==> config.mk <==
export PLATFORM = asap7
export DESIGN_NAME = fir_requant
export DESIGN_NICKNAME = d
export VERILOG_FILES = /design/src/rtl/fir_pkg.sv /design/src/rtl/fir_sat_cnt.sv /design/src/rtl/fir_requant.sv
export SDC_FILE = /design/constraint.sdc
export NUM_CORES = 1
export LEC_CHECK = 0
export BUFFER_PORTS_ARGS = -buffer_cell BUFx3_ASAP7_75t_R
export CAP_MARGIN = 25
export CORE_MARGIN = 2.5
export CORE_UTILIZATION = 45
export CORNER = TC
export CTS_CLUSTER_SIZE = 40
export DETAILED_ROUTE_END_ITERATION = 8
export MAX_ROUTING_LAYER = M5
export PLACE_DENSITY = 0.74
export SYNTH_ARGS = -nofsm -noshare
export SYNTH_HDL_FRONTEND = slang
export SYNTH_HIERARCHICAL = 1
export SYNTH_MINIMUM_KEEP_SIZE = 0
export SYNTH_SLANG_ARGS = --single-unit
==> constraint.sdc <==
# times in ps, capacitances in fF
create_clock -name clk -period 320 [get_ports clk]
set_input_delay 16 -clock clk [delete_from_list [all_inputs] [get_ports clk]]
set_output_delay 16 -clock clk [all_outputs]
set_load 0.5 [all_outputs]
==> src/rtl/fir_pkg.sv <==
// Shared constants for the FIR datapath and its requantizer.
package fir_pkg;

  localparam int DATA_WIDTH        = 16;
  localparam int ACC_WIDTH         = 32;
  localparam int SHIFT_DEFAULT     = 15;
  localparam int CNT_WIDTH_DEFAULT = 16;

  // Largest and smallest representable DATA_WIDTH-bit two's complement values.
  localparam logic signed [DATA_WIDTH-1:0] OUT_MAX = {1'b0, {(DATA_WIDTH-1){1'b1}}};
  localparam logic signed [DATA_WIDTH-1:0] OUT_MIN = {1'b1, {(DATA_WIDTH-1){1'b0}}};

endpackage

==> src/rtl/fir_sat_cnt.sv <==
// Sticky saturation flag plus a saturating event counter; clear wins over a
// simultaneous event.
module fir_sat_cnt
  import fir_pkg::*;
#(
  parameter int CNT_WIDTH = CNT_WIDTH_DEFAULT
) (
  input  logic                 clk,
  input  logic                 rst_n,
  input  logic                 sat_evt_i,
  input  logic                 clear_i,
  output logic                 sat_flag_o,
  output logic [CNT_WIDTH-1:0] sat_count_o
);

  localparam logic [CNT_WIDTH-1:0] CNT_ONE = {{(CNT_WIDTH-1){1'b0}}, 1'b1};

  logic                 flag_q, flag_d;
  logic [CNT_WIDTH-1:0] cnt_q, cnt_d;

  // Next-state: clear has priority, otherwise count events and stick at all-ones.
  always_comb begin
    flag_d = flag_q;
    cnt_d  = cnt_q;
    if (clear_i) begin
      flag_d = 1'b0;
      cnt_d  = '0;
    end else if (sat_evt_i) begin
      flag_d = 1'b1;
      if (cnt_q != '1) begin
        cnt_d = cnt_q + CNT_ONE;
      end
    end
  end

  // Statistics registers.
  always_ff @(posedge clk or negedge rst_n) begin
    if (!rst_n) begin
      flag_q <= 1'b0;
      cnt_q  <= '0;
    end else begin
      flag_q <= flag_d;
      cnt_q  <= cnt_d;
    end
  end

  assign sat_flag_o  = flag_q;
  assign sat_count_o = cnt_q;

endmodule

==> src/rtl/fir_requant.sv <==
// Requantizer for the FIR accumulator: round-half-up, arithmetic shift,
// saturate to OUT_WIDTH, with saturation statistics.
// Pipeline: stage 1 holds the rounded sum, stage 2 holds the shifted and
// clamped value, the output register presents it. A sample captured at edge k
// is visible on sample_out after edge k+2.
module fir_requant
  import fir_pkg::*;
#(
  parameter int IN_WIDTH  = ACC_WIDTH,
  parameter int OUT_WIDTH = DATA_WIDTH,
  parameter int SHIFT     = SHIFT_DEFAULT,
  parameter int CNT_WIDTH = CNT_WIDTH_DEFAULT
) (
  input  logic                        clk,
  input  logic                        rst,
  input  logic signed [IN_WIDTH-1:0]  sample_in,
  input  logic                        valid_in,
  input  logic                        clear_stats,
  output logic signed [OUT_WIDTH-1:0] sample_out,
  output logic                        valid_out,
  output logic                        sat_flag,
  output logic [CNT_WIDTH-1:0]        sat_count
);

  // Rounding constant is half an output LSB; zero when no shift is applied.
  localparam int RND_POS = (SHIFT > 0) ? SHIFT - 1 : 0;
  localparam logic signed [IN_WIDTH:0] RND =
    (SHIFT > 0) ? ({{IN_WIDTH{1'b0}}, 1'b1} << RND_POS) : '0;

  // Output limits sign-extended to the stage-1 width for direct comparison.
  localparam logic signed [IN_WIDTH:0] MAX_EXT =
    {{(IN_WIDTH-OUT_WIDTH+2){1'b0}}, {(OUT_WIDTH-1){1'b1}}};
  localparam logic signed [IN_WIDTH:0] MIN_EXT =
    {{(IN_WIDTH-OUT_WIDTH+2){1'b1}}, {(OUT_WIDTH-1){1'b0}}};

  logic signed [IN_WIDTH:0]    s1_d, s1_q;
  logic                        v1_q;
  logic signed [IN_WIDTH:0]    shifted;
  logic                        sat_hi, sat_lo;
  logic signed [OUT_WIDTH-1:0] s2_d, s2_q;
  logic                        v2_q, sat2_q;
  logic signed [OUT_WIDTH-1:0] out_q;
  logic                        vout_q;
  logic                        sat_evt;

  // One extra bit keeps the rounding add from overflowing.
  assign s1_d = {sample_in[IN_WIDTH-1], sample_in} + RND;

  // Stage 1: register the rounded sum; data holds while no sample arrives.
  always_ff @(posedge clk or negedge rst) begin
    if (!rst) begin
      v1_q <= 1'b0;
      s1_q <= '0;
    end else begin
      v1_q <= valid_in;
      if (valid_in) begin
        s1_q <= s1_d;
      end
    end
  end

  // Shift (floor) and clamp into the output range.
  always_comb begin
    shifted = s1_q >>> SHIFT;
    sat_hi  = (shifted > MAX_EXT);
    sat_lo  = (shifted < MIN_EXT);
    s2_d    = shifted[OUT_WIDTH-1:0];
    if (sat_hi) begin
      s2_d = MAX_EXT[OUT_WIDTH-1:0];
    end else if (sat_lo) begin
      s2_d = MIN_EXT[OUT_WIDTH-1:0];
    end
  end

  // Stage 2: register the clamped value together with its saturation tag.
  always_ff @(posedge clk or negedge rst) begin
    if (!rst) begin
      v2_q   <= 1'b0;
      s2_q   <= '0;
      sat2_q <= 1'b0;
    end else begin
      v2_q <= v1_q;
      if (v1_q) begin
        s2_q   <= s2_d;
        sat2_q <= sat_hi | sat_lo;
      end
    end
  end

  // Output register: holds its last value through gaps.
  always_ff @(posedge clk or negedge rst) begin
    if (!rst) begin
      vout_q <= 1'b0;
      out_q  <= '0;
    end else begin
      vout_q <= v2_q;
      if (v2_q) begin
        out_q <= s2_q;
      end
    end
  end

  // A clamped sample counts on the edge it is emitted, so the flag rises with valid_out.
  assign sat_evt = v2_q & sat2_q;

  fir_sat_cnt #(
    .CNT_WIDTH (CNT_WIDTH)
  ) u_sat_cnt (
    .clk         (clk),
    .rst_n       (rst),
    .sat_evt_i   (sat_evt),
    .clear_i     (clear_stats),
    .sat_flag_o  (sat_flag),
    .sat_count_o (sat_count)
  );

  assign sample_out = out_q;
  assign valid_out  = vout_q;

endmodule
==> flow_summary.toml, run 1 <==
[outcome]
status = "finished clean"

[route]
drt-m2-wl_um = 379
via_count = 3534
wirelength_um = 967
m4WireLength_um = 88
via_per_inst = 5.88
wl_per_cell_um = 1.61
routed.top_layer = "M5"
final_antenna_net_count = 0
drcViolationCount = 0
first_pass_iters = 3
m3_length_um = 465
drt_iter0_drc = 63

[layout]
final_area_um2 = 67.1
drive_above_1_share_pct = 33.1
nets = 557
final_util_pct = 59.0
area_growth_pct = 25.8
final.fill_count = 613
diodes = 0

[critical_path]
endpoint_kind = "flop"
crit_family = "simple AND/OR/NAND/NOR gates"
r2r-start = "u_sat_cnt/sat_count_o[7]$_DFFE_PN0P_"
ff2ff_setup_slack_ps = 24
crit_start = "u_sat_cnt/sat_count_o[7]$_DFFE_PN0P_"
cp_max_fo = 5
cp.arrival_ps = 339
critPathKind = "flop to flop"
required_ps = 362
crit_path_cell_trace = "OR5x1, OR2x2, OR4x1, OR4x1, OAI21x1"
start_kind = "flop"
crit_path_max_incr_delay_ps = 70
crit_slowest_cell = "DFFASRHQNx1"
worst-path-buf-inv = 0
cpMostUsedCell = "OR4x1"

[timing]
fin_skew_ps = 3.82
tightest_slew_ps = 167
slew_viol_final = 0
relSlewSlack_pct = 47.9
setup_viol = 0
fin_hold_ws_ps = 3.12
rsz0062_at_grt = "no"
max_freq_mhz = 3370
post-route-min-period_ps = 296
hold_viol_final = 0
min_period_over_period_pct = 92.6
final.setup.tns_ps = 0

[logic_synthesis]
synthCells = 359
syn_avg_cell_area_um2 = 0.149
yosys_warnings = 33
synth-seq-cells = 71
syn_area_um2 = 53.3
ys_seq_area_share_pct = 50.5
synth_cell_types = 30

[global_routing]
grt_start_max_net_pins = 72
globalRouteOverflowTotal = 0
grt_pass1_wl_mm = 1.57
grt_pass1_vias = 3319
track_usage_pct = 6.21

[job]
cap_violations = 0

[clock_network]
cts_tree = "done"
clock_sinks = 71
path_clk_slew_ps = 21
ctsRootBufferMaster = "BUFx4"
clock_latency_ps = 61
ctsLongestPathBuffers = 2
htree_levels = 3
cts_resized = 0
cts_buffers = 9

[floorplan]
coreArea_um2 = 114
die_y_um = 15.9
std_cell_rows = 39
initial_core_util_pct = 46.9
die_w_um = 15.9
io_pins = 70
die_area_um2 = 252

[placement]
gp_congestion = 0.563
dp_hpwl_um = 722
placed_cell_area_um2 = 62.7
numPortBuffers = 55

[power_and_ir_drop]
vdd_drop_max_v = 0.00443
power_leakage_nw = 44.8
pwr_density_cell_mw_per_mm2 = 8590

[min_path]
hp-class = "input port to flop"
min_from = "sample_in[21]"
## area by class of cell
cell class,count,area [um^2],share of cell area [%]
tie,71,3.11,4.63
tap,78,2.27,3.39
clock buffer,12,1.34,2.00
inverter,58,2.54,3.78
timing repair buffer,99,8.49,12.6
multi-input combinational,211,22.4,33.4
clock inverter,1,0.0729,0.109
sequential,71,26.9,40.1
## cells in the final DEF (no fill, tap or decap), drive strengths merged, types with 11 or more instances in the layout
cell type	instances
AO22	15
AOI21	14
BUF	111
DFFASRHQN	71
INV	59
NAND2	46
OA21	39
OAI21	11
OR3	11
TIEHI	71
XOR2	11
## cell families (layout without fill, tap and decap cells)
| kind of cell | after synthesis | in the layout | share of synthesized area, % |
|---|---|---|---|
| xor+xnor | 12 | 12 | 3.74 |
| buf+inv | 75 | 170 | 7.41 |
| flops | 71 | 71 | 50.5 |
| other cells | 2 | 71 | 0.164 |
| simple gates | 106 | 106 | 18.9 |
| compound gates | 93 | 93 | 19.3 |
## worst reg2reg max path, delay by kind of cell (launching register included)
family             cells  stage delay, ps
DFF                    1              70
AOI/OAI and AO/OA      1              10
and+or+nand+nor        4             197
## per-layer routing
metal,global-route usage (%),up-vias
M1,-,1438
M6,-,0
M5,2.00,0
M3,9.22,151
M4,1.93,33
M7,-,-
M2,10.2,1912
## what timing repair did
item                      4_1_cts  5_1_grt
setup buffers                   0        0
hold buffers                   34        2
hold endpoints to repair       91       25
## worst paths after layout
path / end / cells after the start
max: u_sat_cnt/sat_count_o[14]$_DFFE_PN0P_ / 5
min: s1_q[21]$_DFFE_PN0P_ / 4
max reg2reg: u_sat_cnt/sat_count_o[14]$_DFFE_PN0P_ / 5
min reg2reg: sat2_q$_DFFE_PN0P_ / 1
max in group asynchronous: s2_q[9]$_DFFE_PN0P_ / 5
min in group asynchronous: u_sat_cnt/sat_count_o[15]$_DFFE_PN0P_ / 4
## sequential cells by signal (all words and copies together) (netlist names)
register,count
v1_q,1
s1_q,18
valid_out,1
u_sat_cnt/sat_flag_o,1
sat2_q,1
s2_q,16
u_sat_cnt/sat_count_o,16
sample_out,16
v2_q,1
## where the power goes
group / internal (mW) / total [mW] / switching, mW
sequential: 0.248 / 0.270 / 0.0225
clock: 0.0756 / 0.158 / 0.0820
combinational: 0.0764 / 0.148 / 0.0720
total: 0.400 / 0.576 / 0.177
## per-stage QoR
step                      std cells  total power, mW  setup slack, ps
after global placement          551            0.415             24.5
final                           601            0.576             23.6
after floorplan                 428            0.367             18.8
after detailed placement        551            0.417             23.7
after CTS                       598            0.579             25.7
after global routing            601            0.600             19.4
## synthesized netlist by cell type (all sizes together)
master | n | area [um^2]
DFFASRHQN | 71 | 26.9
INV | 58 | 2.54
NAND2 | 46 | 4.02
OA21 | 39 | 3.98
BUF | 17 | 1.41
AO22 | 15 | 1.97
AOI21 | 14 | 1.63
OAI21 | 11 | 1.28
OR3 | 11 | 0.962
XOR2 | 11 | 1.84
AND4 | 10 | 1.09
AND3 | 9 | 0.787
AO21 | 9 | 0.787
NOR2 | 9 | 0.846
AND5 | 6 | 0.875
OR4 | 6 | 0.612
AND2 | 3 | 0.262
OR2 | 3 | 0.262
OR5 | 3 | 0.350
AOI22 | 2 | 0.292
OA211 | 2 | 0.233
TIEHI | 2 | 0.0875
OAI22 | 1 | 0.146
XNOR2 | 1 | 0.160
(Power assumes the default switching activity.)
==> run 2: changes to the inputs <==
--- a/config.mk
+++ b/config.mk
@@ -5,6 +5,7 @@
 export SDC_FILE = /design/constraint.sdc
 export NUM_CORES = 1
 export LEC_CHECK = 0
+export ABC_AREA = 1
 export BUFFER_PORTS_ARGS = -buffer_cell BUFx3_ASAP7_75t_R
 export CAP_MARGIN = 25
 export CORE_MARGIN = 2.5
@@ -13,7 +14,7 @@
 export CTS_CLUSTER_SIZE = 40
 export DETAILED_ROUTE_END_ITERATION = 8
 export MAX_ROUTING_LAYER = M5
-export PLACE_DENSITY = 0.74
+export PLACE_DENSITY = 0.73
 export SYNTH_ARGS = -nofsm -noshare
 export SYNTH_HDL_FRONTEND = slang
 export SYNTH_HIERARCHICAL = 1
==> run 2 against run 1 <==
Effect of this change:
- flip-flop and latch count did not move
- clock skew down 0.23 ps
- synthesized area rose by 11%
- sequential power is 9.3% lower
- die area rose by 7.8%
- final area grew 8.3%
- clock power rose by 9%
- largest power group unchanged
- highest routed layer unchanged
==> flow_summary.toml, run 2 <==
[outcome]
status = "finished clean"

[logic_synthesis]
synth-seq-cells = 71
netlist_top_cells_area = "DFFASRHQNx1 (45%), NOR2x1 (8.5%), OAI21x1 (8.0%)"
synthMostInstantiatedCell = "DFFASRHQNx1"
yosys_most_used_dff = "DFFASRHQNx1"
syn_avg_cell_area_um2 = 0.143
ys_seq_area_share_pct = 45.3
synthCells = 416
synth_largest_area_cell = "DFFASRHQNx1"
synth_cell_types = 28
syn_area_um2 = 59.5
synth_top_area_share_pct = 45.3
synth_commonest_cells = "DFFASRHQNx1 (71), NOR2x1 (58), INVx1 (48)"
yosys_warnings = 33
async_flop_share_pct = 100

[global_routing]
track_usage_pct = 6.53
globalRouteOverflowTotal = 0
grt_pass1_vias = 3685
grt_start_max_net_pins = 72
grt_pass1_wl_mm = 1.76

[critical_path]
cp_max_fo = 24
required_ps = 378
endpoint_kind = "flop"
start_kind = "flop"
ff2ff_path_depth = 8
cp.arrival_ps = 344
critPathKind = "flop to flop"

[clock_network]
clock_sinks = 71
cts_buffers = 9
ctsRootBufferMaster = "BUFx4"
cts_tree = "done"
cts_resized = 0
clock_latency_ps = 62
htree_levels = 3
ctsLongestPathBuffers = 2
path_clk_slew_ps = 23

[timing]
final.setup.tns_ps = 0
tightest_slew_ps = 238
fin_hold_ws_ps = 3.23
setup_viol = 0
slew_viol_final = 0
post-route-min-period_ps = 287
hold_viol_final = 0
relSlewSlack_pct = 25.6
min_period_over_period_pct = 89.6
fin_skew_ps = 3.59
rsz0062_at_grt = "no"
max_freq_mhz = 3490

[floorplan]
std_cell_rows = 41
die_y_um = 16.5
io_pins = 70
die_w_um = 16.5
coreArea_um2 = 127
initial_core_util_pct = 46.9
die_area_um2 = 272

[layout]
final_area_um2 = 72.7
top_register = "s1_q"
nets = 608
drive_above_1_share_pct = 28.8
largest_reg_flops = 18
diodes = 0
area_growth_pct = 22.2
layout_common_cells = "DFFASRHQNx1 (71), TIEHIx1 (71), BUFx3 (59)"

[power_and_ir_drop]
power_leakage_nw = 49.7
p_sw_share_pct = 34.1
intPower_mw = 0.358
power_frac_comb_pct = 23.3
switchingPower_mw = 0.185
pwr_density_cell_mw_per_mm2 = 7470
seq_power_share_pct = 45.1
vdd_drop_max_v = 0.00270
power.share.clock_pct = 31.7

[route]
wirelength_mm = 1.04
via_per_inst = 5.78
final_antenna_net_count = 0
first_pass_iters = 3
via_count = 3810
wl_per_cell_um = 1.58
drcViolationCount = 0
drt_iter0_drc = 66

[min_path]
whs_path_depth = 5
hp-class = "input port to flop"

[placement]
gp_congestion = 0.565
dp_hpwl_um = 813
numPortBuffers = 55
placed_cell_area_um2 = 68.9

[job]
cap_violations = 0
run 2: power by group through the flow:
stage	Combinational, mW	Sequential, mW	Clock (mW)
after floorplan	0.0849	0.248	0
after global placement	0.120	0.250	0
after detailed placement	0.121	0.251	0
after CTS	0.128	0.245	0.173
after global routing	0.135	0.247	0.181
final	0.126	0.245	0.172
run 2: per-stage QoR:
| step | cells | util [%] | total power, mW | setup WS (ps) |
|---|---|---|---|---|
| after detailed placement | 613 | 54.4 | 0.372 | 34.3 |
| after CTS | 657 | 57.2 | 0.546 | 34.3 |
| final | 659 | 57.4 | 0.543 | 33.4 |
| after global routing | 659 | 57.4 | 0.564 | 23.3 |
| after floorplan | 485 | - | 0.333 | 43.6 |
| after global placement | 613 | 54.4 | 0.370 | 37.2 |
run 2: cells by family (layout without fill, tap and decap cells):
logic type             after synthesis  count (layout)  share of synthesized area (%)
AND/OR/NAND/NOR                    154             154                           26.0
XOR/XNOR                            13              13                           3.51
buffers and inverters               69             161                           6.40
other                                2              71                          0.147
flip-flops                          71              71                           45.3
AO/OA/AOI/OAI                      107             107                           18.7
run 2: final cells by class:
| cell class | count | area [um^2] |
|---|---|---|
| fill | 707 | 54.0 |
| multi-input combinational | 274 | 28.7 |
| sequential | 71 | 26.9 |
| timing repair buffer | 90 | 7.49 |
| tie | 71 | 3.11 |
| inverter | 55 | 2.51 |
| tap | 82 | 2.39 |
| clock buffer | 12 | 1.27 |
| clock inverter | 4 | 0.350 |
run 2: final timing paths:
| kind | from | end | slack (ps) |
|---|---|---|---|
| max | u_sat_cnt/sat_count_o[0]$_DFFE_PN0P_ | u_sat_cnt/sat_count_o[3]$_DFFE_PN0P_ | 33 |
| min | sample_in[30] | s1_q[30]$_DFFE_PN0P_ | 3 |
| max reg2reg | u_sat_cnt/sat_count_o[0]$_DFFE_PN0P_ | u_sat_cnt/sat_count_o[3]$_DFFE_PN0P_ | 33 |
| min reg2reg | s2_q[8]$_DFFE_PN0P_ | s2_q[8]$_DFFE_PN0P_ | 57 |
| max in group asynchronous | rst | s1_q[29]$_DFFE_PN0P_ | 247 |
| min in group asynchronous | rst | u_sat_cnt/sat_count_o[2]$_DFFE_PN0P_ | 8 |
run 2: layer usage:
metal	GRT usage, %	wire length [um]
M5	1.82	36
M7	-	0
M2	11.1	410
M6	-	0
M4	1.98	96
M3	9.59	496
run 2: timing repair:
item / in CTS / in global routing
hold buffers: 28 / 2
endpoints found under the hold margin: 90 / 3
setup buffers: 0 / 0
endpoints found under the setup margin: 0 / 0
run 2: worst max-delay path, cell delays in order (launching register included):
cell	delay (ps)
DFFASRHQNx1	82
NOR2x2	30
NAND2x2	29
NOR2x2	25
NAND2x1	17
OAI21x1	12
BUFx6f	39
NAND2x1	26
OAI21x1	14
==> run 3: changes to the inputs <==
--- a/config.mk
+++ b/config.mk
@@ -9,12 +9,12 @@
 export BUFFER_PORTS_ARGS = -buffer_cell BUFx3_ASAP7_75t_R
 export CAP_MARGIN = 25
 export CORE_MARGIN = 2.5
-export CORE_UTILIZATION = 45
+export CORE_UTILIZATION = 58
 export CORNER = TC
 export CTS_CLUSTER_SIZE = 40
 export DETAILED_ROUTE_END_ITERATION = 8
 export MAX_ROUTING_LAYER = M5
-export PLACE_DENSITY = 0.73
+export PLACE_DENSITY = 0.88
 export SYNTH_ARGS = -nofsm -noshare
 export SYNTH_HDL_FRONTEND = slang
 export SYNTH_HIERARCHICAL = 1
==> run 3 against run 2 <==
Effect of this change:
- final area up 2.3%
- global-route usage up 1.0 points
- count of clock-buffer cells in the layout down 3
- clock power down 9%
- clock skew up 3.3 ps
- via count up 4.6%
- register-to-register slack worse by 9 ps
- worst setup slack worse by 8.5 ps
- critical path depth unchanged
- largest power group unchanged
==> flow_summary.toml, run 3 (same netlist as run 2, synthesis figures left out) <==
[timing]
hold_viol_final = 0
min_period_over_period_pct = 92.2
slew_viol_final = 0
rsz0062_at_grt = "no"
relSlewSlack_pct = 33.8
max_freq_mhz = 3390
tightest_slew_ps = 212
setup_viol = 0
fin_skew_ps = 6.91
final.setup.tns_ps = 0
post-route-min-period_ps = 295

[critical_path]
cp_max_fo = 21
ff2ff_path_depth = 8
endpoint_kind = "flop"
critPathKind = "flop to flop"
r2r-start = "u_sat_cnt/sat_count_o[0]$_DFFE_PN0P_"
ff2ff_setup_slack_ps = 25
start_kind = "flop"
required_ps = 372
reg2reg_to = "u_sat_cnt/sat_count_o[2]$_DFFE_PN0P_"
cp.arrival_ps = 348

[floorplan]
initial_core_util_pct = 60.9
die_area_um2 = 229
coreArea_um2 = 97.6
std_cell_rows = 36
die_y_um = 15.1
io_pins = 70
die_w_um = 15.1

[route]
drt_iter0_drc = 55
first_pass_iters = 4
via_per_inst = 5.96
final_antenna_net_count = 0
drcViolationCount = 0
wl_per_cell_um = 1.62
via_count = 3985
wirelength_mm = 1.08

[global_routing]
grt_pass1_vias = 3765
grt_start_max_net_pins = 65
m3_usage_pct = 11.6
globalRouteOverflowTotal = 0
use_m2_pct = 12.6
grt_pass1_wl_mm = 1.77
gr-usage-m4_pct = 2.34
track_usage_pct = 7.55
grt.busiest_layer = "M2"

[power_and_ir_drop]
power_leakage_nw = 50.8
vdd_drop_max_v = 0.00372
finalPower_mw = 0.532
pwr_density_cell_mw_per_mm2 = 7160

[clock_network]
ctsRootBufferMaster = "BUFx2"
cts_resized = 0
cts_buffers = 9
path_clk_slew_ps = 44
clock_latency_ps = 67
cts_tree = "done"
postCtsSetupBuffers = 0
ctsLongestPathBuffers = 2
clock_sinks = 71
htree_levels = 3

[layout]
drive_above_1_share_pct = 31.2
final.fill_count = 444
top_register = "s1_q"
area_growth_pct = 25.0
largest_reg_flops = 18
multi_input_comb_area_um2 = 28.7
layout_common_cells = "DFFASRHQNx1 (71), TIEHIx1 (71), BUFx3 (61)"
seq_area_um2 = 26.9
diodes = 0
nets = 628

[placement]
dp_hpwl_um = 804
gp_congestion = 0.614
numPortBuffers = 55

[outcome]
status = "finished clean"

[job]
cap_violations = 0

[min_path]
hp-class = "input port to async pin"
-- run 3: metrics by stage --
stage	hold WS, ps	setup WS, ps	cells	cell area, um^2	utilization, %
3_5_place_dp	41.1	35.6	605	68.8	70.4
2_1_floorplan	-5.16	43.6	485	62.5	-
6_report	2.25	24.9	669	74.3	76.1
4_1_cts	2.81	29.7	669	74.3	76.1
5_1_grt	1.46	14.9	669	74.3	76.1
3_3_place_gp	41.2	39.2	605	68.8	70.4
-- run 3: power breakdown --
part,switching [mW],leakage [nW],internal (mW)
registers,0.0201,11.6,0.224
clock network,0.113,1.59,0.0440
logic,0.0710,37.6,0.0605
total,0.204,50.8,0.328
-- run 3: critical path, stage by stage (launching register included) --
cell and delay [ps]:
DFFASRHQNx1 90, NOR2x2 30, NAND2x2 21, NOR2x2 23, NAND2x1 15, OAI21x1 18
BUFx6f 39, NAND2x1 19, OAI21x1 10
-- run 3: per-layer routing --
layer | vias up | wire length, um
M5 | 0 | 26
M7 | - | 0
M3 | 236 | 556
M4 | 29 | 125
M6 | 0 | 0
M1 | 1591 | -
M2 | 2129 | 373
-- run 3: worst max-delay path by stage --
stage	startpoint	slack, ps	cells past startpoint	endpoint
floorplan	u_sat_cnt/sat_count_o[7]$_DFFE_PN0P_	44	8	u_sat_cnt/sat_count_o[14]$_DFFE_PN0P_
global placement	u_sat_cnt/sat_count_o[0]$_DFFE_PN0P_	39	8	u_sat_cnt/sat_count_o[5]$_DFFE_PN0P_
detailed placement	u_sat_cnt/sat_count_o[0]$_DFFE_PN0P_	36	8	u_sat_cnt/sat_count_o[5]$_DFFE_PN0P_
CTS	u_sat_cnt/sat_count_o[0]$_DFFE_PN0P_	30	7	u_sat_cnt/sat_count_o[12]$_DFFE_PN0P_
global route	u_sat_cnt/sat_count_o[0]$_DFFE_PN0P_	15	8	u_sat_cnt/sat_count_o[2]$_DFFE_PN0P_
finish	u_sat_cnt/sat_count_o[0]$_DFFE_PN0P_	25	8	u_sat_cnt/sat_count_o[2]$_DFFE_PN0P_
-- run 3: layout make-up --
| type | instances | area share (%) |
|---|---|---|
| tie | 71 | 4.18 |
| timing repair buffer | 110 | 12.1 |
| tap | 72 | 2.82 |
| sequential | 71 | 36.2 |
| inverter | 55 | 3.37 |
| clock inverter | 7 | 1.90 |
| multi-input combinational | 274 | 38.6 |
| clock buffer | 9 | 0.883 |
-- run 3: what timing repair did --
action,in CTS,in global routing
endpoints found under the hold margin,94,0
hold buffers,48,0
endpoints found under the setup margin,0,0
